===== src/rtl/board_engine.sv =====
// board_engine: 4x4 sliding-tile (2048-style) game engine with LFSR tile spawning.
// Define BOARD_ENGINE_SCORE_EN to build the saturating merge-score accumulator; otherwise score is 0.
module board_engine #(
    parameter logic [15:0] SEED    = 16'hACE1,
    parameter int unsigned WIN_EXP = 11
) (
    input  logic        clk,
    input  logic        rst,
    input  logic        move_valid,
    input  logic [1:0]  move_dir,
    output logic        move_ready,
    output logic [63:0] board,
    output logic        done,
    output logic [15:0] score,
    output logic        win,
    output logic        game_over
);

    typedef enum logic [2:0] {INIT, IDLE, SLIDE, SPAWN, CHECK, OVER} state_t;
    typedef enum logic [1:0] {DIR_UP, DIR_DOWN, DIR_LEFT, DIR_RIGHT} dir_t;
    // One line of four exponents; element 0 is the cell nearest the move direction.
    typedef logic [3:0][3:0] line_t;

    state_t      state, state_next;
    dir_t        dir_q, dir_next;
    logic [63:0] board_q, board_next;
    logic [15:0] lfsr, lfsr_next;
    logic [1:0]  line_cnt, line_cnt_next;
    logic        moved_q, moved_next;
    logic        init_cnt, init_cnt_next;
    logic        win_q, win_next;
    logic        over_q, over_next;

    logic [3:0]  cell_idx [4];
    line_t       line_in, line_out;
    logic        line_changed;

    function automatic logic [3:0] cell_index(input dir_t dir, input logic [1:0] line,
                                              input logic [1:0] pos);
        logic [1:0] row, col;
        case (dir)
            DIR_UP:   begin row = pos;         col = line;        end
            DIR_DOWN: begin row = 2'd3 - pos;  col = line;        end
            DIR_LEFT: begin row = line;        col = pos;         end
            default:  begin row = line;        col = 2'd3 - pos;  end
        endcase
        return {row, col};
    endfunction

    function automatic line_t compress(input line_t in);
        line_t      res;
        logic [2:0] n;
        res = '0;
        n   = '0;
        for (int i = 0; i < 4; i++) begin
            if (in[i] != 4'd0) begin
                res[n[1:0]] = in[i];
                n = n + 3'd1;
            end
        end
        return res;
    endfunction

    // Input is already compressed; a trailing zero sentinel keeps the pair compare in range.
    function automatic line_t merge(input line_t in);
        logic [4:0][3:0] ext;
        line_t           res;
        logic [2:0]      n;
        logic            skip;
        ext  = {4'd0, in};
        res  = '0;
        n    = '0;
        skip = 1'b0;
        for (int i = 0; i < 4; i++) begin
            if (skip) begin
                skip = 1'b0;
            end else if (ext[i] != 4'd0) begin
                if (ext[i] == ext[i+1]) begin
                    res[n[1:0]] = (ext[i] == 4'd15) ? 4'd15 : ext[i] + 4'd1;
                    skip = 1'b1;
                end else begin
                    res[n[1:0]] = ext[i];
                end
                n = n + 3'd1;
            end
        end
        return res;
    endfunction

    function automatic logic [63:0] spawn_tile(input logic [63:0] b, input logic [7:0] r);
        logic [63:0] res;
        logic        found;
        logic [3:0]  idx, hit;
        res   = b;
        found = 1'b0;
        hit   = '0;
        for (int k = 0; k < 16; k++) begin
            idx = r[3:0] + 4'(k);
            if (!found && b[{idx, 2'b00} +: 4] == 4'd0) begin
                found = 1'b1;
                hit   = idx;
            end
        end
        if (found) res[{hit, 2'b00} +: 4] = (r[7:4] == 4'd0) ? 4'd2 : 4'd1;
        return res;
    endfunction

    function automatic logic no_moves(input logic [63:0] b);
        logic stuck;
        stuck = 1'b1;
        for (int i = 0; i < 16; i++)
            if (b[i*4 +: 4] == 4'd0) stuck = 1'b0;
        for (int r = 0; r < 4; r++)
            for (int c = 0; c < 3; c++)
                if (b[(r*4+c)*4 +: 4] == b[(r*4+c+1)*4 +: 4]) stuck = 1'b0;
        for (int r = 0; r < 3; r++)
            for (int c = 0; c < 4; c++)
                if (b[(r*4+c)*4 +: 4] == b[(r*4+c+4)*4 +: 4]) stuck = 1'b0;
        return stuck;
    endfunction

    function automatic logic has_win(input logic [63:0] b);
        logic hit;
        hit = 1'b0;
        for (int i = 0; i < 16; i++)
            if (b[i*4 +: 4] >= 4'(WIN_EXP)) hit = 1'b1;
        return hit;
    endfunction

    // Fibonacci form of x^16+x^14+x^13+x^11+1, shifting right.
    assign lfsr_next = {lfsr[0] ^ lfsr[2] ^ lfsr[3] ^ lfsr[5], lfsr[15:1]};

    always_comb begin
        for (int k = 0; k < 4; k++) begin
            cell_idx[k] = cell_index(dir_q, line_cnt, 2'(k));
            line_in[k]  = board_q[{cell_idx[k], 2'b00} +: 4];
        end
        line_out     = merge(compress(line_in));
        line_changed = (line_out != line_in);
    end

    // NOTE: every variable is given a default first so no path through the case infers a latch.
    always_comb begin
        state_next    = state;
        board_next    = board_q;
        dir_next      = dir_q;
        line_cnt_next = line_cnt;
        moved_next    = moved_q;
        init_cnt_next = init_cnt;
        win_next      = win_q;
        over_next     = over_q;
        case (state)
            INIT: begin
                board_next    = spawn_tile(board_q, lfsr[7:0]);
                init_cnt_next = 1'b1;
                if (init_cnt) state_next = IDLE;
            end
            IDLE: begin
                if (move_valid) begin
                    dir_next      = dir_t'(move_dir);
                    line_cnt_next = 2'd0;
                    moved_next    = 1'b0;
                    state_next    = SLIDE;
                end
            end
            SLIDE: begin
                for (int k = 0; k < 4; k++)
                    board_next[{cell_idx[k], 2'b00} +: 4] = line_out[k];
                if (line_changed) moved_next = 1'b1;
                line_cnt_next = line_cnt + 2'd1;
                if (line_cnt == 2'd3) state_next = (moved_q || line_changed) ? SPAWN : CHECK;
            end
            SPAWN: begin
                board_next = spawn_tile(board_q, lfsr[7:0]);
                state_next = CHECK;
            end
            CHECK: begin
                if (has_win(board_q)) win_next = 1'b1;
                if (no_moves(board_q)) begin
                    over_next  = 1'b1;
                    state_next = OVER;
                end else begin
                    state_next = IDLE;
                end
            end
            OVER:    state_next = OVER;
            default: state_next = INIT;
        endcase
    end

    // NOTE: registers use non-blocking assignments so each one samples pre-edge values.
    always_ff @(posedge clk or posedge rst) begin
        if (rst) begin
            state    <= INIT;
            board_q  <= '0;
            dir_q    <= DIR_UP;
            lfsr     <= SEED;
            line_cnt <= '0;
            moved_q  <= 1'b0;
            init_cnt <= 1'b0;
            win_q    <= 1'b0;
            over_q   <= 1'b0;
        end else begin
            state    <= state_next;
            board_q  <= board_next;
            dir_q    <= dir_next;
            lfsr     <= lfsr_next;
            line_cnt <= line_cnt_next;
            moved_q  <= moved_next;
            init_cnt <= init_cnt_next;
            win_q    <= win_next;
            over_q   <= over_next;
        end
    end

`ifdef BOARD_ENGINE_SCORE_EN
    function automatic logic [17:0] merge_score(input line_t in);
        logic [4:0][3:0] ext;
        logic [17:0]     sum;
        logic            skip;
        ext  = {4'd0, in};
        sum  = '0;
        skip = 1'b0;
        for (int i = 0; i < 4; i++) begin
            if (skip) begin
                skip = 1'b0;
            end else if (ext[i] != 4'd0 && ext[i] == ext[i+1]) begin
                sum  = sum + ((ext[i] == 4'd15) ? 18'h0FFFF : (18'd1 << (ext[i] + 4'd1)));
                skip = 1'b1;
            end
        end
        return sum;
    endfunction

    logic [15:0] score_q;
    logic [18:0] score_sum;

    assign score_sum = {3'b000, score_q} + {1'b0, merge_score(compress(line_in))};

    always_ff @(posedge clk or posedge rst) begin
        if (rst)
            score_q <= '0;
        else if (state == SLIDE)
            score_q <= (score_sum > 19'h0FFFF) ? 16'hFFFF : score_sum[15:0];
    end

    assign score = score_q;
`else
    assign score = '0;
`endif

    assign board      = board_q;
    assign move_ready = (state == IDLE);
    assign done       = (state == CHECK);
    assign win        = win_q;
    assign game_over  = over_q;

endmodule

===== config.mk =====
export PLATFORM = ihp-sg13g2
export DESIGN_NAME = board_engine
export DESIGN_NICKNAME = d
export VERILOG_FILES = /design/src/rtl/board_engine.sv
export SDC_FILE = /design/constraint.sdc
export NUM_CORES = 1
export LEC_CHECK = 0
export BUFFER_PORTS_ARGS = -buffer_cell sg13g2_buf_2
export CAP_MARGIN = 20
export CORE_MARGIN = 20
export CORE_UTILIZATION = 25
export DETAILED_ROUTE_END_ITERATION = 16
export GPL_TIMING_DRIVEN = 0
export SYNTH_ARGS = -nofsm -noshare
export SYNTH_HDL_FRONTEND = slang
export SYNTH_SLANG_ARGS = --single-unit

===== constraint.sdc =====
create_clock -name clk -period 4.54 [get_ports clk]
set_clock_uncertainty 0.15 [all_clocks]
set_input_delay 0.681 -clock clk [delete_from_list [all_inputs] [get_ports clk]]
set_output_delay 0.681 -clock clk [all_outputs]
set_load 0.01 [all_outputs]

; After elaboration in Yosys (flattened, before gate mapping)
; Cells that the tools add are included.
[classes]
reduce_logical = 121
muxes = 239
n_addsub = 30
n_shift = 32
n_lt_le_gt_ge = 28
bitwise_logic = 3
n_eq_ne = 46
[ops]
columns = operator, count
row1 = indexed part select 64 x 7 -> 4 bit, 20
row2 = bitwise mux 64 bit, 6
row3 = variable shift 4 x 8 -> 64 bit (first input constant), 6
row4 = indexed part select 4 x 8 -> 64 bit, 6
row5 = 2-to-1 mux 16 bit, 12
row6 = case mux 64 bit (3 select lines), 1
row7 = 2-to-1 mux 4 bit, 46
row8 = bitwise mux 16 bit, 9
row9 = zero test 4 bit, 34
row10 = 2-to-1 mux 1 bit, 133
row11 = 2-to-1 mux 64 bit, 2
row12 = == test 4 bit, 27
row13 = >= comparator 4 bit (second input constant), 16
row14 = demux 4 bit (select 2 bit), 6
row15 = negation 6 -> 8 bit, 6
row16 = logical AND 1 bit, 36
row17 = case mux 2 bit (2 select lines), 9
row18 = adder 4 bit (second input constant), 8
row19 = nonzero test 4 bit, 8
row20 = zero test 1 bit, 30
row21 = adder 4 x 1 -> 4 bit (second input constant), 5
row22 = < comparator 2 x 3 -> 1 bit (second input constant), 6
row23 = case mux 3 bit (6 select lines), 1
row24 = adder 4 x 3 -> 4 bit (second input constant), 4
row25 = 25 further kinds, 62
[totals]
in_bits = 5
elab_cells = 508
out_inout_bits = 84
regBits = 91

; Depth between registers and ports, before layout
; Gate-level depths: netlist (run 1).
[depth]
word_depth = 69
depth_mapped = 29
ltp_nobuf = 17

; Worst setup path before layout (run 1)
; No wires, ideal clock.
[synth_timing]
kind = register to register
start = register line_cnt[0]
end = register state[2]
stages_incl_launch_ff = 26
setup_ns = 0.128
arrival_ns = 2.930
slack_ns = 1.332
path_buffers = 8
synth_period_minus_slack_ns = 3.208
required_time_ns = 4.262
path_cell_list = dfrbpq_1 buf_8 buf_16 buf_16 mux2_1 a221oi_1 a221oi_1 a221oi_1 a21oi_1 buf_4 nor4_2 buf_2 a22oi_1 a21o_1 a221oi_1 buf_1 and3_1 buf_1 mux2_1 and2_1 a21o_1 buf_1 xnor2_1 nor4_2 a21oi_1 o21ai_1
[synth_via]
elab_chain_len = 37
elab_cells_between_ends = 118
cone_classes = add/sub: 8 / order compare: 12 / eq/ne: 10 / shift: 4 / mux: 67 / reduce/logical: 17
[synth_lines]
columns = element, line_no
row1 = start: declaration, 28  ; logic [1:0] line_cnt, line_cnt_next;
row2 = start signal: assignment, 208  ; line_cnt <= line_cnt_next;
row3 = case mux 2 bit (2 select lines), 41  ; case (dir)
row4 = indexed part select 64 x 7 -> 4 bit, 136  ; line_in[k] = board_q[{cell_idx[k], 2'b00} +: 4];
row5 = nonzero test 4 bit, 56  ; if (in[i] != 4'd0) begin
row6 = 2-to-1 mux 1 bit, 56
row7 = adder 1 x 1 -> 2 bit (tied with other cells), 58  ; n = n + 3'd1;
row8 = 2-to-1 mux 2 bit or logical AND 1 bit (tied branches), "56, 57"
row9 = adder 2 x 1 -> 2 bit (tied with other cells), 58
row10 = 2-to-1 mux 2 bit (tied with other cells), 56
row11 = [20 not listed], --
row12 = bitwise mux 16 bit (on tied branches), "82, 79"
row13 = 2-to-1 mux 16 bit, 78  ; if (ext[i] == ext[i+1]) begin
row14 = 2-to-1 mux 16 bit, 77  ; end else if (ext[i] != 4'd0) begin
row15 = 2-to-1 mux 16 bit, 75  ; if (skip) begin
row16 = inequality test 16 bit, 139  ; line_changed = (line_out != line_in);
row17 = logical OR 1 bit, 171  ; if (line_cnt == 2'd3) state_next = (moved_q || line_changed) ? SPAWN : CHECK;
row18 = 2-to-1 mux 3 bit (2 in series), 171
row19 = case mux 3 bit (6 select lines), 152  ; case (state)
row20 = end signal: assignment, 204  ; state <= state_next;
row21 = end: declaration, 24  ; state_t state, state_next;
; Several ways; a longest one is shown, not always the timed one. The select of a mux whose other input is x is not followed.
; A chain may end at the register's enable or synchronous reset.

; Final worst setup path (run 1)
[layout_timing]
start = register line_cnt[1]
end = register board_q[58], in the netlist board[58]
[layout_via]
elab_chain_len = 38
elab_cells_between_ends = 127
cone_classes = add/sub: 12 / order compare: 12 / eq/ne: 7 / shift: 12 / mux: 69 / reduce/logical: 15
[layout_lines]
columns = element, line_no
row1 = case mux 2 bit (2 select lines), 41
row2 = indexed part select 64 x 7 -> 4 bit, 136
row3 = nonzero test 4 bit, 56
row4 = 2-to-1 mux 1 bit, 56
row5 = adder 1 x 1 -> 2 bit (tied with other cells), 58
row6 = 2-to-1 mux 2 bit or logical AND 1 bit (tied branches), "56, 57"
row7 = adder 2 x 1 -> 2 bit (tied with other cells), 58
row8 = 2-to-1 mux 2 bit (tied with other cells), 56
row9 = [20 not listed], --
row10 = bitwise mux 16 bit (on tied branches), "82, 79"
row11 = 2-to-1 mux 16 bit, 78
row12 = 2-to-1 mux 16 bit, 77
row13 = 2-to-1 mux 16 bit, 75
row14 = indexed part select 4 x 8 -> 64 bit, 168  ; board_next[{cell_idx[k], 2'b00} +: 4] = line_out[k];
row15 = bitwise mux 64 bit (3 in series), 168
row16 = bitwise mux 64 bit (*), 168
row17 = case mux 64 bit (3 select lines) (*), 152
row18 = end signal: assignment, 205  ; board_q <= board_next;
row19 = end: declaration, 26  ; logic [63:0] board_q, board_next;
; Every way passes the cells marked *; elsewhere a longest branch is shown, timed or not.

==> results of run 1 <==
## state kept, by name (all words and copies together), names as in the netlist
register   cells
state          3
win            1
lfsr          16
moved_q        1
board         64
line_cnt       2
init_cnt       1
game_over      1
dir_q          2
## metrics by stage
stage,area [um^2],utilization,setup TNS [ps]
after global placement,27500,0.262,0
after floorplan,26800,-,0
final,30900,0.295,-10.6
after global routing,30900,0.295,-9.30
after detailed placement,28900,0.275,-76560
after CTS,30300,0.289,0
## layout by cell type (no fill, tap or decap), types with 29 or more instances in the layout
cell type / n
o21ai_1: 196
nand2_1: 163
buf_8: 36
a21oi_1: 111
xor2_1: 54
nor2b_1: 45
nand4_1: 45
buf_4: 90
dfrbpq_1: 90
buf_1: 312
a22oi_1: 140
nand2b_1: 59
mux2_1: 76
nor2_1: 162
mux4_1: 42
and2_1: 52
or2_1: 29
inv_1: 75
xnor2_1: 65
nor4_1: 42
buf_2: 246
a21o_1: 53
a221oi_1: 65
nor3_1: 43
nand3_1: 64
## logic make-up after synthesis
kind of cell / synth area share
AND/OR/NAND/NOR: 0.271
multiplexers: 0.113
AO/OA/AOI/OAI: 0.229
other: 0.000272
flip-flops: 0.167
XOR/XNOR: 0.0647
buffers and inverters: 0.155
## metal layers
| metal | vias to the layer above | routed length (um) | track usage |
|---|---|---|---|
| Metal5 | - | 5820 | 0.0113 |
| Metal4 | 456 | 18600 | 0.0291 |
| Metal3 | 2012 | 48000 | 0.170 |
| Metal2 | 8880 | 39100 | 0.211 |
| Metal1 | 8385 | - | - |
## Yosys cell counts, types with 2 or more instances
master / count / area, um^2
a21o_1: 55 / 699
a21oi_1: 124 / 1120
a21oi_2: 4 / 58.1
a221oi_1: 65 / 943
a22oi_1: 140 / 1520
and2_1: 52 / 472
and3_1: 10 / 127
and4_1: 7 / 102
buf_1: 151 / 1100
buf_16: 4 / 181
buf_2: 148 / 1340
buf_4: 44 / 639
buf_8: 20 / 472
dfrbpq_1: 91 / 4460
inv_1: 70 / 381
inv_2: 2 / 14.5
mux2_1: 78 / 1420
mux4_1: 42 / 1600
nand2_1: 166 / 1200
nand2_2: 2 / 21.8
nand2b_1: 60 / 544
nand3_1: 64 / 581
nand3b_1: 15 / 191
nand4_1: 45 / 490
nor2_1: 170 / 1230
nor2_2: 4 / 43.5
nor2b_1: 45 / 408
nor3_1: 44 / 399
nor4_1: 48 / 523
nor4_2: 7 / 152
o21ai_1: 196 / 1780
or2_1: 29 / 263
or3_1: 13 / 165
or4_1: 21 / 305
xnor2_1: 65 / 943
xor2_1: 54 / 784
## timing repair
action                     4_1_cts  5_1_grt
setup endpoints to repair       68       68
gates resized for setup         97       91
pin swaps                       28       39
setup buffers                   41       22
gates cloned                     0        0
## path summary, 6_finish.rpt
kind	from	to	slack [ps]	cells past startpoint
max	line_cnt[1]	board[58]	-10	31
min	lfsr[9]	lfsr[8]	40	0
max reg2reg	line_cnt[1]	board[58]	-10	31
min reg2reg	lfsr[9]	lfsr[8]	40	0
max in group asynchronous	rst	board[21]	2440	7
min in group asynchronous	rst	lfsr[14]	990	4
## layout make-up
cell class                 instances  area (um^2)  area share
multi-input combinational       1626        18300       0.592
sequential                        91         4460       0.144
buffer                           362         3790       0.123
timing repair buffer             326         3040      0.0983
clock buffer                      17          771      0.0249
inverter                          73          406      0.0131
tie                               16          116     0.00376
clock inverter                     5         27.2    0.000880
## worst max-delay path, delay by kind of cell, from the launching register on
| family | cells | cell delay (ps) |
|---|---|---|
| and+or+nand+nor | 7 | 1130 |
| DFF | 1 | 190 |
| buffers and inverters | 15 | 1680 |
| muxes | 1 | 120 |
| AOI/OAI and AO/OA | 8 | 1080 |
==> results.md, run 1 <==
* Register area share after synthesis at 0.167
* Layout Cells excl Fill at 2516
* Slew HR at 0.823
* Min-delay worst type: register to register
* Cells after DPL at 2436
* Clk sinks at 91
* Root Driver: buf_16
* Max incr delay on CP at 300 ps
* Fmax at 220 MHz
* GRT Util Overall at 0.104
* Crit path kind: register to register
* Top Ports at 89
* Vias in the first global route at 18366
* Initial Util at 0.255
* Peak fanout along the critical path at 8
* Cell Rows at 85
* Worst-Margin Slew at 444 ps
* Vias at 19733
* Fillers at 7201
* Crit path arrival time at 4410 ps
* Tap Cells at 0
* Clock slew at reported path FFs at 30 ps
* Pre-antenna DRT Iters at 5
* Remaining DRCs at 0
* Crit. End Element: register
* Max-fanout violation count at 1
* Worst path slowest cell: o21ai_1
* Cells after Synth at 2158
* Final GP Congestion at 0.634
* Mean Syn Cell Area at 12.4 um^2
* CTS tree: done
* Critical Path Source Type: register
* Core ar. at 105000 um^2
* CTS H-tree depth at 4
* Clock Latency Late Sink at 230 ps
* Final min period at 4550 ps
* Initial DRC Count at 2395
* Status: complete, but fails checks
* Final Cycle Share at 1.00
* Aggregate global routing overflow at 0
* Vias per cell at 7.84
* Die area at 135000 um^2
* Routed WL at 111000 um
* Buffers on Ports at 72
* Cell Area, Synth at 26700 um^2
* HPWL after DPL at 89900 um
* Layout area overhead at 15.8%
* Largest net degree at the start of global routing at 17
* First-pass GRT wire length at 153000 um
* DP Worst Slack at -1350 ps
* Die Wd at 367 um
* Commonest register cell after synthesis: dfrbpq_1
* Violated checks: max-fanout violations, negative setup slack
* Max-cap viol count at 0
* Critical Path RT at 4400 ps
* Syn. warnings at 1
* Final Hold Viols at 0
* Routed length per instance at 44.3 um
* Final Max Tran Viols at 0
* CTS Buffer Depth at 2
* CTS hold repair buffers at 0
* Ratio of cells with drive above 1 in the final layout at 0.179
* Die height at 367 um
* Synth unique cells at 39
* Nets at 2518
* Initial antenna violation count at 1
* Number of setup violations in the final report at 1
* Post-route setup slack at -10.6 ps
* Antenna diode count at 0
* Antenna Nets Post-Route at 0
* #FFs+latches synth at 91
* Hold Worst Slack at 41.5 ps
* CTS buffer count at 17
* CP most frequent cell: buf_2
Power of run 1 is not shown: default switching activity piles up to over one toggle a cycle in this logic, so the estimate is an artifact.
==> inputs of run 2 (changes only) <==
CAP_MARGIN = 40   (was 20)
CELL_PAD_IN_SITES_DETAIL_PLACEMENT = 0   (was not set)
CELL_PAD_IN_SITES_GLOBAL_PLACEMENT = 1   (was not set)
PLACE_DENSITY_LB_ADDON = 0.1   (was not set)
==> results.md, run 2 (synthesis results as in run 1) <==
* Final Hold Viols at 0 (unchanged)
* Final GP Congestion at 0.585 (was 0.634)
* Status: complete, but fails checks (unchanged)
* Max-fanout violation count at 1 (unchanged)
* Flip-flop count of the largest register after layout at 64 (unchanged)
* Initial antenna violation count at 1 (unchanged)
* CP most frequent cell: buf_8 (was buf_2)
* HPWL after DPL at 112000 um (was 89900 um)
* Reg-to-reg setup timing slack at 80 ps (was -10 ps)
* Min-delay worst type: register to register (unchanged)
* Most frequent cells in the layout: buf_1 (323), buf_2 (253), o21ai_1 (196) (was buf_1 (312), buf_2 (246), o21ai_1 (196))
* Clk sinks at 91 (unchanged)
* Number of setup violations in the final report at 0 (was 1)
* Pre-antenna DRT Iters at 5 (unchanged)
* GRT Util Overall at 0.130 (was 0.104)
* Initial DRC Count at 2100 (was 2395)
* Worst Setup SP: dir_q[0] (was line_cnt[1])
* Ratio of cells with drive above 1 in the final layout at 0.207 (was 0.179)
* CTS hold repair buffers at 0 (unchanged)
* Critical Path RT at 4440 ps (was 4400 ps)
* Clock Latency Late Sink at 240 ps (was 230 ps)
* Largest net degree at the start of global routing at 17 (unchanged)
* Critical Path Source Type: register (unchanged)
* Reg2reg path depth at 34 (was 31)
* Die Wd at 367 um (unchanged)
* CTS tree: done (unchanged)
* CTS H-tree depth at 4 (unchanged)
* Core ar. at 105000 um^2 (unchanged)
* Fmax at 224 MHz (was 220 MHz)
* Worst path slowest cell: buf_1 (was o21ai_1)
* TNS Setup at 0 ps (was -10.6 ps)
* Cells after DPL at 2436 (unchanged)
* DP Worst Slack at -2040 ps (was -1350 ps)
* Antenna Nets Post-Route at 0 (unchanged)
* Vias in the first global route at 18821 (was 18366)
* Routed length per instance at 53.9 um (was 44.3 um)
* Crit. End Element: register (unchanged)
* Vias per cell at 7.68 (was 7.84)
* First-pass GRT wire length at 182000 um (was 153000 um)
* Peak fanout along the critical path at 8 (unchanged)
* Root Driver: buf_16 (unchanged)
* Final Cycle Share at 0.982 (was 1.00)
* Worst R2R End: board[6] (was board[58])
* Clock slew at reported path FFs at 30 ps (about the same)
* CTS buffer count at 17 (unchanged)
* Min-delay src: lfsr[9] (unchanged)
* Slew HR at 0.711 (was 0.823)
* Die height at 367 um (unchanged)
* Aggregate global routing overflow at 0 (unchanged)
* Layout area overhead at 21.6% (was 15.8%)
* Commonest non-fill, non-tap cell in the layout: buf_1 (unchanged)
* FF-to-FF Start: dir_q[0] (was line_cnt[1])
* Routed WL at 138000 um (was 111000 um)
* Final Max Tran Viols at 0 (unchanged)
* CTS Buffer Depth at 2 (unchanged)
* RSZ-0062 raised after global routing: true
* Worst-Margin Slew at 724 ps (was 444 ps)
* Remaining DRCs at 0 (unchanged)
* Buffers on Ports at 72 (unchanged)
* Top Ports at 89 (unchanged)
* Antenna diode count at 0 (unchanged)
* Max-cap viol count at 0 (unchanged)
* Crit path kind: register to register (unchanged)
* Initial Util at 0.255 (unchanged)
* Violated checks: max-fanout violations (was max-fanout violations, negative setup slack)
* Final min period at 4460 ps (was 4550 ps)
* Cell Rows at 85 (unchanged)
* Vias at 19738 (was 19733)
* Crit path to: board[6] (was board[58])
* Post-route setup slack at 83.7 ps (was -10.6 ps)
* Die area at 135000 um^2 (unchanged)
* Layout Cells excl Fill at 2571 (was 2516)
* Max incr delay on CP at 280 ps (was 300 ps)
* Tap Cells at 0 (unchanged)
* Nets at 2573 (was 2518)
* Crit path arrival time at 4360 ps (was 4410 ps)
-- run 2: worst min path at each step --
| stage | to | slack (ps) | depth (start not counted) |
|---|---|---|---|
| after floorplan | lfsr[10] | 30 | 0 |
| after CTS | lfsr[14] | 30 | 1 |
| final | lfsr[8] | 40 | 0 |
| after global routing | lfsr[14] | 40 | 1 |
| after global placement | lfsr[8] | 30 | 0 |
| after detailed placement | lfsr[8] | 40 | 0 |
-- run 2: what timing repair did --
item | 4_1_cts | 5_1_grt
endpoints found under the setup margin | 68 | 61
setup buffers | 55 | 70
gates resized for setup | 209 | 143
pin swaps | 63 | 80
-- run 2: metal layers --
layer	global-route usage	vias to the layer above	wire, um
Metal1	-	8506	-
Metal2	0.285	9592	58500
Metal3	0.207	1519	60600
Metal4	0.0346	121	17600
Metal5	0.00431	-	1730
-- run 2: area by class of cell --
type	count	area [um^2]
Fill cell	7330	72400
Timing Repair Buffer	388	4270
Inverter	73	412
Clock buffer	17	771
Clock inverter	5	27.2
Tie cell	16	116
Sequential cell	91	4470
Buffer	355	3980
Multi-Input combinational cell	1626	18400
-- run 2: per-stage QoR --
stage / instance area [um^2] / utilization / hold WS (ps)
after global placement: 27500 / 0.262 / 34.0
after CTS: 31000 / 0.295 / 32.5
after floorplan: 26800 / - / 33.6
after global routing: 32500 / 0.310 / 44.8
final: 32500 / 0.310 / 41.3
after detailed placement: 28900 / 0.275 / 36.1
-- run 2: worst max-delay path, delay by kind of cell (launching register included) --
family | cells | cell delay [ps]
and+or+nand+nor | 4 | 430
buffers and inverters | 19 | 2050
DFF | 1 | 200
AOI/OAI and AO/OA | 11 | 1430
Power of run 2 is left out for the same reason.
==> inputs of run 3 (changes only) <==
CORE_ASPECT_RATIO = 1.5   (was not set)
==> results.md, run 3 (synthesis results as in run 1) <==
* Status: complete, but fails checks (unchanged)
* Violated checks: max-fanout violations (unchanged)
* Clk sinks at 91 (unchanged)
* DP Worst Slack at -1950 ps (was -2040 ps)
* Pre-antenna DRT Iters at 5 (unchanged)
* Root Driver: buf_16 (unchanged)
* Tap Cells at 0 (unchanged)
* Ratio of cells with drive above 1 in the final layout at 0.210 (was 0.207)
* Number of setup violations in the final report at 0 (unchanged)
* CTS Buffer Depth at 2 (unchanged)
* Critical Path Source Type: register (unchanged)
* Most frequent cells in the layout: buf_1 (364), buf_2 (241), o21ai_1 (196) (was buf_1 (323), buf_2 (253), o21ai_1 (196))
* Clock Latency Late Sink at 260 ps (was 240 ps)
* Max incr delay on CP at 310 ps (was 280 ps)
* Buffers on Ports at 72 (unchanged)
* GRT Util Overall at 0.135 (was 0.130)
* Max-cap viol count at 0 (unchanged)
* Routed length on Metal4 at 27000 um (was 17600 um)
* Vias in the first global route at 18447 (was 18821)
* First-pass GRT wire length at 188000 um (was 182000 um)
* Routed WL at 144000 um (was 138000 um)
* CTS buffer count at 17 (unchanged)
* Die Wd at 307 um (was 367 um)
* Crit path kind: register to register (unchanged)
* Metal2 wire length at 66100 um (was 58500 um)
* Initial antenna violation count at 1 (unchanged)
* Peak fanout along the critical path at 8 (unchanged)
* Final Max Tran Viols at 0 (unchanged)
* Largest net degree at the start of global routing at 17 (unchanged)
* Vias per cell at 7.86 (was 7.68)
* CTS H-tree depth at 4 (unchanged)
* Top Ports at 89 (unchanged)
* Min-delay worst type: register to register (unchanged)
* Initial Util at 0.253 (was 0.255)
* CTS hold repair buffers at 0 (unchanged)
* Antenna diode count at 0 (unchanged)
* Fillers at 7373 (was 7330)
* RSZ-0062 raised after global routing: true (unchanged)
* Post-route setup slack at 175 ps (was 83.7 ps)
* Crit path arrival time at 4260 ps (was 4360 ps)
* Layout area overhead at 25.0% (was 21.6%)
* Hold Worst Slack at 40.5 ps (was 41.3 ps)
* Commonest non-fill, non-tap cell in the layout: buf_1 (unchanged)
* Final Hold Viols at 0 (unchanged)
* Critical Path RT at 4430 ps (was 4440 ps)
* Crit. End Element: register (unchanged)
* Die area at 135000 um^2 (about the same)
* Worst path slowest cell: a21oi_1 (was buf_1)
* Nets at 2617 (was 2573)
* Largest delay share family, worst path: buffers and inverters (unchanged)
* Remaining DRCs at 0 (unchanged)
* Top Layer Used: Metal5 (unchanged)
* Final Cycle Share at 0.961 (was 0.982)
* Cell Rows at 105 (was 85)
* Worst-Margin Slew at 756 ps (was 724 ps)
* Core ar. at 106000 um^2 (was 105000 um^2)
* Max-fanout violation count at 1 (unchanged)
* Metal3 WL at 50400 um (was 60600 um)
* Routed length per instance at 55.2 um (was 53.9 um)
* Clock slew at reported path FFs at 40 ps (was 30 ps)
* Aggregate global routing overflow at 0 (unchanged)
* Final GP Congestion at 0.587 (was 0.585)
* Crit path buffers/inverters at 14 (was 19)
* HPWL after DPL at 120000 um (was 112000 um)
* Slew HR at 0.698 (was 0.711)
* Multi-input logic area at 18500 um^2 (was 18400 um^2)
* Register area at 4460 um^2 (was 4470 um^2)
* Vias at 20566 (was 19738)
* Die height at 440 um (was 367 um)
* Antenna Nets Post-Route at 0 (unchanged)
* Fmax at 229 MHz (was 224 MHz)
* CTS tree: done (unchanged)
* Flip-flop count of the largest register after layout at 64 (unchanged)
* Initial DRC Count at 2695 (was 2100)
* Final min period at 4360 ps (was 4460 ps)
[run 3: cell count changes in the layout (fill, tap and decap cells not counted), moves of 5 or more]
| cell | delta |
|---|---|
| nor4_2 | +5 |
| buf_8 | +5 |
| nor2_2 | +5 |
| buf_1 | +41 |
| buf_2 | -12 |
| nor2_1 | -5 |
| buf_16 | +12 |
| nor4_1 | -5 |
[run 3: per-stage QoR]
step | util | TNS [ps] | instance area (um^2) | instances
finish | 0.316 | 0 | 33400 | 2615
global route | 0.316 | -523 | 33400 | 2615
CTS | 0.294 | 0 | 31100 | 2512
detailed placement | 0.273 | -107240 | 28800 | 2434
global placement | 0.260 | -801 | 27500 | 2245
floorplan | - | 0 | 26800 | 2173
[run 3: worst register-to-register path: cells and delay by family, from the launching register on]
kind                   cells  stage delay (ps)
and+or+nand+nor            9              970
AOI/OAI and AO/OA          7             1210
muxes                      1              100
DFF                        1              180
buffers and inverters     14             1590
[run 3: cell type report]
cell class	instances	share of cell area
plain buffers	353	0.127
tie cells	16	0.00348
repair buffers	434	0.144
clock inverters	5	0.000815
flip-flops and latches	91	0.134
inverters	73	0.0124
multi-input cells	1626	0.555
clock buffers	17	0.0231
[run 3: worst paths after layout]
| check | from | endpoint | slack, ps | cells past startpoint |
|---|---|---|---|---|
| max | board[59] | board[31] | 180 | 31 |
| min | lfsr[11] | lfsr[10] | 40 | 0 |
| max reg2reg | board[59] | board[31] | 180 | 31 |
| min reg2reg | lfsr[11] | lfsr[10] | 40 | 0 |
| max in group asynchronous | rst | game_over | 2640 | 6 |
| min in group asynchronous | rst | board[18] | 1030 | 4 |
[run 3: metal layers]
metal	GRT usage	up-vias
Metal5	0.000609	-
Metal4	0.0587	134
Metal3	0.169	1882
Metal2	0.335	9958
Metal1	-	8592
[run 3: timing repair]
action	4_1_cts	5_1_grt
setup endpoints to repair	68	62
cloned	0	0
setup buffers	63	111
pin swaps	52	97
resized for setup	234	190
Power of run 3 is left out for the same reason.
